===== config.mk =====
export PLATFORM = ihp-sg13g2
export DESIGN_NAME = mem_arbiter_flat
export DESIGN_NICKNAME = d
export VERILOG_FILES = /design/src/rtl/mem_arbiter_pkg.sv /design/src/rtl/mem_arbiter_if.sv /design/src/rtl/mem_arbiter_timeout_ctr.sv /design/src/rtl/mem_arbiter.sv /design/src/flat_wrapper.sv
export SDC_FILE = /design/constraint.sdc
export NUM_CORES = 1
export LEC_CHECK = 0
export ABC_AREA = 1
export BUFFER_PORTS_ARGS = -buffer_cell sg13g2_buf_2
export CAP_MARGIN = 20
export CORE_MARGIN = 22
export CORE_UTILIZATION = 46
export DETAILED_ROUTE_END_ITERATION = 10
export PLACE_DENSITY = 0.76
export SLEW_MARGIN = 30
export SYNTH_ARGS = -nofsm -noshare
export SYNTH_HDL_FRONTEND = slang
export SYNTH_SLANG_ARGS = --single-unit

===== constraint.sdc =====
create_clock -name CLK -period 2.2 [get_ports CLK]
set_clock_uncertainty 0.05 [all_clocks]
set_input_delay 0.11 -clock CLK [delete_from_list [all_inputs] [get_ports CLK]]
set_output_delay 0.11 -clock CLK [all_outputs]
set_load 0.01 [all_outputs]

===== src/rtl/mem_arbiter_pkg.sv =====
// Shared types and constants for the icache/dcache to single-RAM-port arbiter.
package mem_arbiter_pkg;

  localparam int unsigned ARB_ADDR_W = 32;
  localparam int unsigned ARB_DATA_W = 32;

  localparam logic [31:0] ARB_TIMEOUT_WORD = 32'hBAD1BAD1;

  typedef enum logic [2:0] {
    IDLE  = 3'd0,
    DACC  = 3'd1,
    IACC  = 3'd2,
    DRESP = 3'd3,
    IRESP = 3'd4
  } arb_state_t;

  typedef enum logic {
    OP_READ  = 1'b0,
    OP_WRITE = 1'b1
  } arb_op_t;

  typedef struct packed {
    arb_op_t                 op;
    logic [ARB_ADDR_W-1:0]   addr;
    logic [ARB_DATA_W-1:0]   data;
  } arb_req_t;

endpackage


===== src/rtl/mem_arbiter_if.sv =====
// Cache-side and RAM-side signal bundle of the memory arbiter.
interface mem_arbiter_if #(
  parameter int unsigned ADDR_W = 32,
  parameter int unsigned DATA_W = 32
);

  logic              iREN;
  logic [ADDR_W-1:0] iaddr;
  logic              iwait;
  logic [DATA_W-1:0] iload;

  logic              dREN;
  logic              dWEN;
  logic [ADDR_W-1:0] daddr;
  logic [DATA_W-1:0] dstore;
  logic              dwait;
  logic [DATA_W-1:0] dload;

  logic              ramREN;
  logic              ramWEN;
  logic [ADDR_W-1:0] ramaddr;
  logic [DATA_W-1:0] ramstore;
  logic [DATA_W-1:0] ramload;
  logic              ramrdy;

  logic              arb_err;

  // Arbiter side
  modport slave (
    input  iREN, iaddr, dREN, dWEN, daddr, dstore, ramload, ramrdy,
    output iwait, iload, dwait, dload, ramREN, ramWEN, ramaddr, ramstore, arb_err
  );

  // Caches and RAM side
  modport master (
    output iREN, iaddr, dREN, dWEN, daddr, dstore, ramload, ramrdy,
    input  iwait, iload, dwait, dload, ramREN, ramWEN, ramaddr, ramstore, arb_err
  );

endinterface


===== src/rtl/mem_arbiter_timeout_ctr.sv =====
// Access-cycle watchdog; built only with MEM_ARBITER_TIMEOUT_EN defined.
module arb_timeout_ctr #(
  parameter int unsigned TIMEOUT = 64
) (
  input  logic clk,
  input  logic rst_n,
  input  logic i_load,
  input  logic i_en,
  output logic o_expire_c
);

  localparam int unsigned CNT_W = $clog2(TIMEOUT + 1);

  logic [CNT_W-1:0] r_cnt;

  // Fires during the TIMEOUT-th access cycle so the abort lands on its closing edge
  assign o_expire_c = i_en && (r_cnt == CNT_W'(TIMEOUT - 1));

  always_ff @(posedge clk) begin
    if (!rst_n) begin
      r_cnt <= '0;
    end else if (i_load) begin
      r_cnt <= '0;
    end else if (i_en && !o_expire_c) begin
      r_cnt <= r_cnt + CNT_W'(1);
    end
  end

endmodule


===== src/rtl/mem_arbiter.sv =====
// Arbitrates icache reads and dcache reads/writes onto one RAM port, data first.
// Optional access watchdog enabled by defining MEM_ARBITER_TIMEOUT_EN.
module mem_arbiter
  import mem_arbiter_pkg::*;
#(
  parameter int unsigned ADDR_W  = 32,
  parameter int unsigned DATA_W  = 32,
  parameter int unsigned TIMEOUT = 64
) (
  input  logic           CLK,
  input  logic           nRST,
  mem_arbiter_if.slave   bus
);

  if (TIMEOUT < 1) begin : g_bad_timeout
    $error("mem_arbiter: TIMEOUT must be at least 1");
  end

  arb_state_t        r_state, w_state_nx;
  arb_req_t          r_req, w_req_nx;
  logic              r_ram_ren, w_ram_ren_nx;
  logic              r_ram_wen, w_ram_wen_nx;
  logic              r_iwait, w_iwait_nx;
  logic              r_dwait, w_dwait_nx;
  logic [DATA_W-1:0] r_iload, w_iload_nx;
  logic [DATA_W-1:0] r_dload, w_dload_nx;
  logic              r_err, w_err_nx;
  logic              w_expire;

`ifdef MEM_ARBITER_TIMEOUT_EN
  logic w_in_acc;

  assign w_in_acc = (r_state == DACC) || (r_state == IACC);

  arb_timeout_ctr #(
    .TIMEOUT (TIMEOUT)
  ) u_timeout_ctr (
    .clk        (CLK),
    .rst_n      (nRST),
    .i_load     (!w_in_acc),
    .i_en       (w_in_acc),
    .o_expire_c (w_expire)
  );
`else
  assign w_expire = 1'b0;
`endif

  assign bus.ramREN   = r_ram_ren;
  assign bus.ramWEN   = r_ram_wen;
  assign bus.ramaddr  = ADDR_W'(r_req.addr);
  assign bus.ramstore = DATA_W'(r_req.data);
  assign bus.iwait    = r_iwait;
  assign bus.dwait    = r_dwait;
  assign bus.iload    = r_iload;
  assign bus.dload    = r_dload;
  assign bus.arb_err  = r_err;

  always_ff @(posedge CLK) begin
    if (!nRST) begin
      r_state   <= IDLE;
      r_req     <= '0;
      r_ram_ren <= 1'b0;
      r_ram_wen <= 1'b0;
      r_iwait   <= 1'b1;
      r_dwait   <= 1'b1;
      r_iload   <= '0;
      r_dload   <= '0;
      r_err     <= 1'b0;
    end else begin
      r_state   <= w_state_nx;
      r_req     <= w_req_nx;
      r_ram_ren <= w_ram_ren_nx;
      r_ram_wen <= w_ram_wen_nx;
      r_iwait   <= w_iwait_nx;
      r_dwait   <= w_dwait_nx;
      r_iload   <= w_iload_nx;
      r_dload   <= w_dload_nx;
      r_err     <= w_err_nx;
    end
  end

  // Wait pulses are set on the completion edge, so they are low exactly in RESP
  always_comb begin
    w_state_nx   = r_state;
    w_req_nx     = r_req;
    w_ram_ren_nx = r_ram_ren;
    w_ram_wen_nx = r_ram_wen;
    w_iwait_nx   = 1'b1;
    w_dwait_nx   = 1'b1;
    w_iload_nx   = r_iload;
    w_dload_nx   = r_dload;
    w_err_nx     = r_err;

    case (r_state)
      IDLE: begin
        if (bus.dREN || bus.dWEN) begin
          w_req_nx.op   = bus.dWEN ? OP_WRITE : OP_READ;
          w_req_nx.addr = ARB_ADDR_W'(bus.daddr);
          w_req_nx.data = ARB_DATA_W'(bus.dstore);
          w_ram_ren_nx  = !bus.dWEN;
          w_ram_wen_nx  = bus.dWEN;
          if (bus.dREN && bus.dWEN) begin
            w_err_nx = 1'b1;
          end
          w_state_nx = DACC;
        end else if (bus.iREN) begin
          w_req_nx.op   = OP_READ;
          w_req_nx.addr = ARB_ADDR_W'(bus.iaddr);
          w_req_nx.data = '0;
          w_ram_ren_nx  = 1'b1;
          w_ram_wen_nx  = 1'b0;
          w_state_nx    = IACC;
        end
      end

      DACC: begin
        if (bus.ramrdy || w_expire) begin
          w_ram_ren_nx = 1'b0;
          w_ram_wen_nx = 1'b0;
          if (!bus.ramrdy) begin
            w_dload_nx = DATA_W'(ARB_TIMEOUT_WORD);
            w_err_nx   = 1'b1;
          end else if (r_req.op == OP_READ) begin
            w_dload_nx = bus.ramload;
          end
          w_dwait_nx = !(bus.dREN || bus.dWEN);
          w_state_nx = DRESP;
        end
      end

      IACC: begin
        if (bus.ramrdy || w_expire) begin
          w_ram_ren_nx = 1'b0;
          w_ram_wen_nx = 1'b0;
          if (!bus.ramrdy) begin
            w_iload_nx = DATA_W'(ARB_TIMEOUT_WORD);
            w_err_nx   = 1'b1;
          end else begin
            w_iload_nx = bus.ramload;
          end
          w_iwait_nx = !bus.iREN;
          w_state_nx = IRESP;
        end
      end

      DRESP, IRESP: begin
        w_state_nx = IDLE;
      end

      default: begin
        w_state_nx   = IDLE;
        w_ram_ren_nx = 1'b0;
        w_ram_wen_nx = 1'b0;
      end
    endcase
  end

endmodule


===== src/flat_wrapper.sv =====
// flat-port wrapper written by rule: the top's interface ports become plain ports
module mem_arbiter_flat import mem_arbiter_pkg::*;
#(
  parameter int unsigned ADDR_W  = 32,
  parameter int unsigned DATA_W  = 32,
  parameter int unsigned TIMEOUT = 64
)
  (CLK, nRST, bus_iREN, bus_iaddr, bus_dREN, bus_dWEN, bus_daddr, bus_dstore, bus_ramload, bus_ramrdy, bus_iwait, bus_iload, bus_dwait, bus_dload, bus_ramREN, bus_ramWEN, bus_ramaddr, bus_ramstore, bus_arb_err);
  mem_arbiter_if #(.ADDR_W(ADDR_W), .DATA_W(DATA_W)) bus_i ();
  input  logic CLK;
  input  logic nRST;
  input wire logic [$bits(bus_i.iREN)-1:0] bus_iREN;
  input wire logic [$bits(bus_i.iaddr)-1:0] bus_iaddr;
  input wire logic [$bits(bus_i.dREN)-1:0] bus_dREN;
  input wire logic [$bits(bus_i.dWEN)-1:0] bus_dWEN;
  input wire logic [$bits(bus_i.daddr)-1:0] bus_daddr;
  input wire logic [$bits(bus_i.dstore)-1:0] bus_dstore;
  input wire logic [$bits(bus_i.ramload)-1:0] bus_ramload;
  input wire logic [$bits(bus_i.ramrdy)-1:0] bus_ramrdy;
  output wire logic [$bits(bus_i.iwait)-1:0] bus_iwait;
  output wire logic [$bits(bus_i.iload)-1:0] bus_iload;
  output wire logic [$bits(bus_i.dwait)-1:0] bus_dwait;
  output wire logic [$bits(bus_i.dload)-1:0] bus_dload;
  output wire logic [$bits(bus_i.ramREN)-1:0] bus_ramREN;
  output wire logic [$bits(bus_i.ramWEN)-1:0] bus_ramWEN;
  output wire logic [$bits(bus_i.ramaddr)-1:0] bus_ramaddr;
  output wire logic [$bits(bus_i.ramstore)-1:0] bus_ramstore;
  output wire logic [$bits(bus_i.arb_err)-1:0] bus_arb_err;
  assign bus_i.iREN = bus_iREN;
  assign bus_i.iaddr = bus_iaddr;
  assign bus_i.dREN = bus_dREN;
  assign bus_i.dWEN = bus_dWEN;
  assign bus_i.daddr = bus_daddr;
  assign bus_i.dstore = bus_dstore;
  assign bus_i.ramload = bus_ramload;
  assign bus_i.ramrdy = bus_ramrdy;
  assign bus_iwait = bus_i.iwait;
  assign bus_iload = bus_i.iload;
  assign bus_dwait = bus_i.dwait;
  assign bus_dload = bus_i.dload;
  assign bus_ramREN = bus_i.ramREN;
  assign bus_ramWEN = bus_i.ramWEN;
  assign bus_ramaddr = bus_i.ramaddr;
  assign bus_ramstore = bus_i.ramstore;
  assign bus_arb_err = bus_i.arb_err;
  mem_arbiter #(.ADDR_W(ADDR_W), .DATA_W(DATA_W), .TIMEOUT(TIMEOUT)) u_core (.CLK(CLK), .nRST(nRST), .bus(bus_i));
endmodule

==> flow_summary.yaml <==
outcome:
  violations: "fanout limit"
  outcome: "finished, violations left"
route:
  via_count: 6419
  viasPerCell: 5.31
  postRouteAntennaNets: 0
  wl_per_cell_um: 27.6
  first_pass_iters: 4
  first_iter_violations: 387
  totalWireLength_um: 33300
  drc: 0
floorplanning:
  initial_core_util: 0.471
  die_w_um: 203
  core_um2: 24500
  pin_count: 267
  dieArea_um2: 41000
  placementRows: 41
  nWellTaps: 0
  die-height_um: 203
worst_setup_path:
  regToRegStartpoint: "u_core.r_state[1]"
  crit_top_cell: "buf_1"
  critPathBufInv: 7
  crit_type: "in2reg"
  cp.arrival_ns: 2.02
  crit_chain: "dlygate4sd3_1 -> buf_2 -> nor2_2 -> buf_1 -> buf_1 -> buf_1 -> buf_1 -> nor2b_1 -> a21oi_1 -> dlygate4sd3_1 -> a21oi_2"
  worstSetupEndpointType: "register"
  required_ns: 2.39
  worstSetupStartpoint: "bus_dWEN"
  cpPeakStageDelay_ns: 0.41
  path_delay_family: "buffers and inverters"
  crit_fanout: 8
  cpMaxStageDelayCell: "dlygate4sd3_1"
  crit_path_start_kind: "input port"
finish:
  diodes: 0
  fill_cells: 991
  drive_above_1_share: 0.294
  area_growth_pct: 56.3
  final_area_um2: 18100
  fin_nets: 1336
  post-route-util: 0.736
cts:
  cts_tree: "done"
  cts_resized: 0
  clock_latency_ns: 0.37
  cts_made_buffers: 49
  clock_path_buffers: 3
  clockRootBuffer: "buf_8"
  cts_sinks: 137
  cts.clk_slew.worst_paths_ns: 0.03
  cts_max_level: 5
grt:
  grtUsageTotal: 0.107
  gr-total-overflow: 0
  grt_pass1_vias: 6571
  grt_antenna_before_repair: 0
  grt_max_degree: 17
  grt_pass1_wl_um: 49300
yosys:
  synth_top_area_cell: "dfrbpq_1"
  ys_warn_count: 1
  avgSynthCellArea_um2: 17.7
  yosys-top-cells-area: "dfrbpq_1 58%, a21oi_1 8.2%, o21ai_1 7.6%"
  netlist.area_leader.share: 0.581
  synth-seq-area-share: 0.581
  synth_seq_cells: 137
  ys.flop_type: "dfrbpq_1"
  syn-cell-area_um2: 11600
  synth_cell_types: 24
  synth_most_common_cell: "dfrbpq_1"
  synth_common_cells: "137 x dfrbpq_1, 105 x a21oi_1, 97 x o21ai_1"
  synthesis.instances: 654
sta:
  worst_pin_slew_ns: 0.315
  layout_setup_ws_ns: 0.371
  final-setup-viol-count: 0
  maxSlewViolCount: 0
  drv_fanout: 1
  max_freq_ghz: 0.547
  finalHoldViolCount: 0
  rsz0062_at_grt: "false"
  finalCritPeriodShare: 0.831
  fin_tns_setup_ns: 0
  post-route-min-period_ns: 1.83
  maxSlewHeadroom: 0.874
place:
  hpwl_um: 22300
  routabilityCongestion: 0.613
  dpl-instance-area_um2: 14300
  place_ws_ns: 0.721
  numPortBuffers: 266
run:
  cap_violations: 0
power_and_ir_drop:
  p_leak_nw: 586
  peakVddDrop_mv: 8.88
  power_density_nw_per_um2: 464
worst_hold_path:
  hold_path_class: "reg2reg"
  hp-start: "u_core.bus.arb_err"
==> layout by cell type, fill, tap and decap left out <==
| cell | n |
|---|---|
| nor3_2 | 1 |
| nor3_1 | 3 |
| inv_4 | 3 |
| inv_1 | 51 |
| inv_2 | 1 |
| nand3_1 | 3 |
| buf_16 | 16 |
| dlygate4sd3_1 | 134 |
| nand4_1 | 3 |
| buf_8 | 33 |
| tiehi | 137 |
| nor2_1 | 34 |
| buf_2 | 267 |
| buf_1 | 71 |
| nor2b_1 | 34 |
| nand2b_1 | 3 |
| nor2_2 | 6 |
| a21oi_1 | 105 |
| a21oi_2 | 28 |
| nand2_2 | 1 |
| dfrbpq_1 | 137 |
| a22oi_1 | 32 |
| nand2_1 | 9 |
| o21ai_1 | 97 |
==> power by group <==
part / switching (W) / total [W] / internal, W
clock: 0.000917 / 0.00308 / 0.00216
combinational: 0.000725 / 0.00132 / 0.000593
sequential: 0.000133 / 0.00398 / 0.00384
total: 0.00178 / 0.00838 / 0.00660
==> worst register-to-register path: cells and delay by family, from the launching register on <==
| family | cells | stage delay, ns |
|---|---|---|
| AOI/OAI and AO/OA | 2 | 0.21 |
| and+or+nand+nor | 3 | 0.47 |
| buffers and inverters | 2 | 0.41 |
| DFF | 1 | 0.21 |
==> sequential cells by signal (all words and copies together), names as in the netlist <==
name                 flops
u_core.bus.dload        32
u_core.bus.iload        32
u_core.bus.ramaddr      32
u_core.bus.ramstore     32
u_core.r_state           3
u_core.bus.arb_err       1
u_core.bus.dwait         1
u_core.bus.iwait         1
u_core.bus.ramREN        1
u_core.bus.ramWEN        1
u_core.r_req             1
==> worst paths after layout <==
| path | end | slack (ns) | depth (start not counted) |
|---|---|---|---|
| worst min register to register | u_core.bus.arb_err | 0.25 | 2 |
| worst min-delay path | u_core.bus.arb_err | 0.25 | 2 |
| worst max-delay path | u_core.bus.ramaddr[22] | 0.37 | 11 |
| worst max register to register | u_core.bus.dload[4] | 0.71 | 7 |
==> cells by family after synthesis <==
family / synth area share
AOI/OAI and AO/OA: 0.224
buffers and inverters: 0.124
DFF: 0.581
other: 0.000628
and+or+nand+nor: 0.0716
==> area by class of cell <==
type | count | area, µm² | share of cell area
timing repair buffer | 472 | 5130 | 0.284
clock inverter | 9 | 49.0 | 0.00271
sequential | 137 | 6710 | 0.371
inverter | 46 | 269 | 0.0149
multi-input combinational | 359 | 3410 | 0.189
tie | 137 | 994 | 0.0550
clock buffer | 49 | 1500 | 0.0832
==> metrics by stage <==
stage | std cells | hold WS [ns] | total power (W)
detailed placement | 1017 | 0.231 | 0.00510
CTS | 1209 | 0.225 | 0.00833
floorplan | 790 | 0.129 | 0.00480
global placement | 1017 | 0.230 | 0.00507
finish | 1209 | 0.247 | 0.00838
global route | 1209 | 0.232 | 0.00866
==> timing repair <==
action	4_1_cts	5_1_grt
hold buffers	134	0
setup buffers	0	0
hold endpoints to repair	137	0
==> metal layers <==
| metal | wire, µm | vias up | GRT usage |
|---|---|---|---|
| Metal1 | - | 3242 | - |
| Metal2 | 18400 | 2992 | 0.283 |
| Metal3 | 13900 | 185 | 0.158 |
| Metal4 | 1060 | 0 | 0.00129 |
| Metal5 | 0 | - | 0 |
No activity file was read; power rests on OpenSTA's default activity.
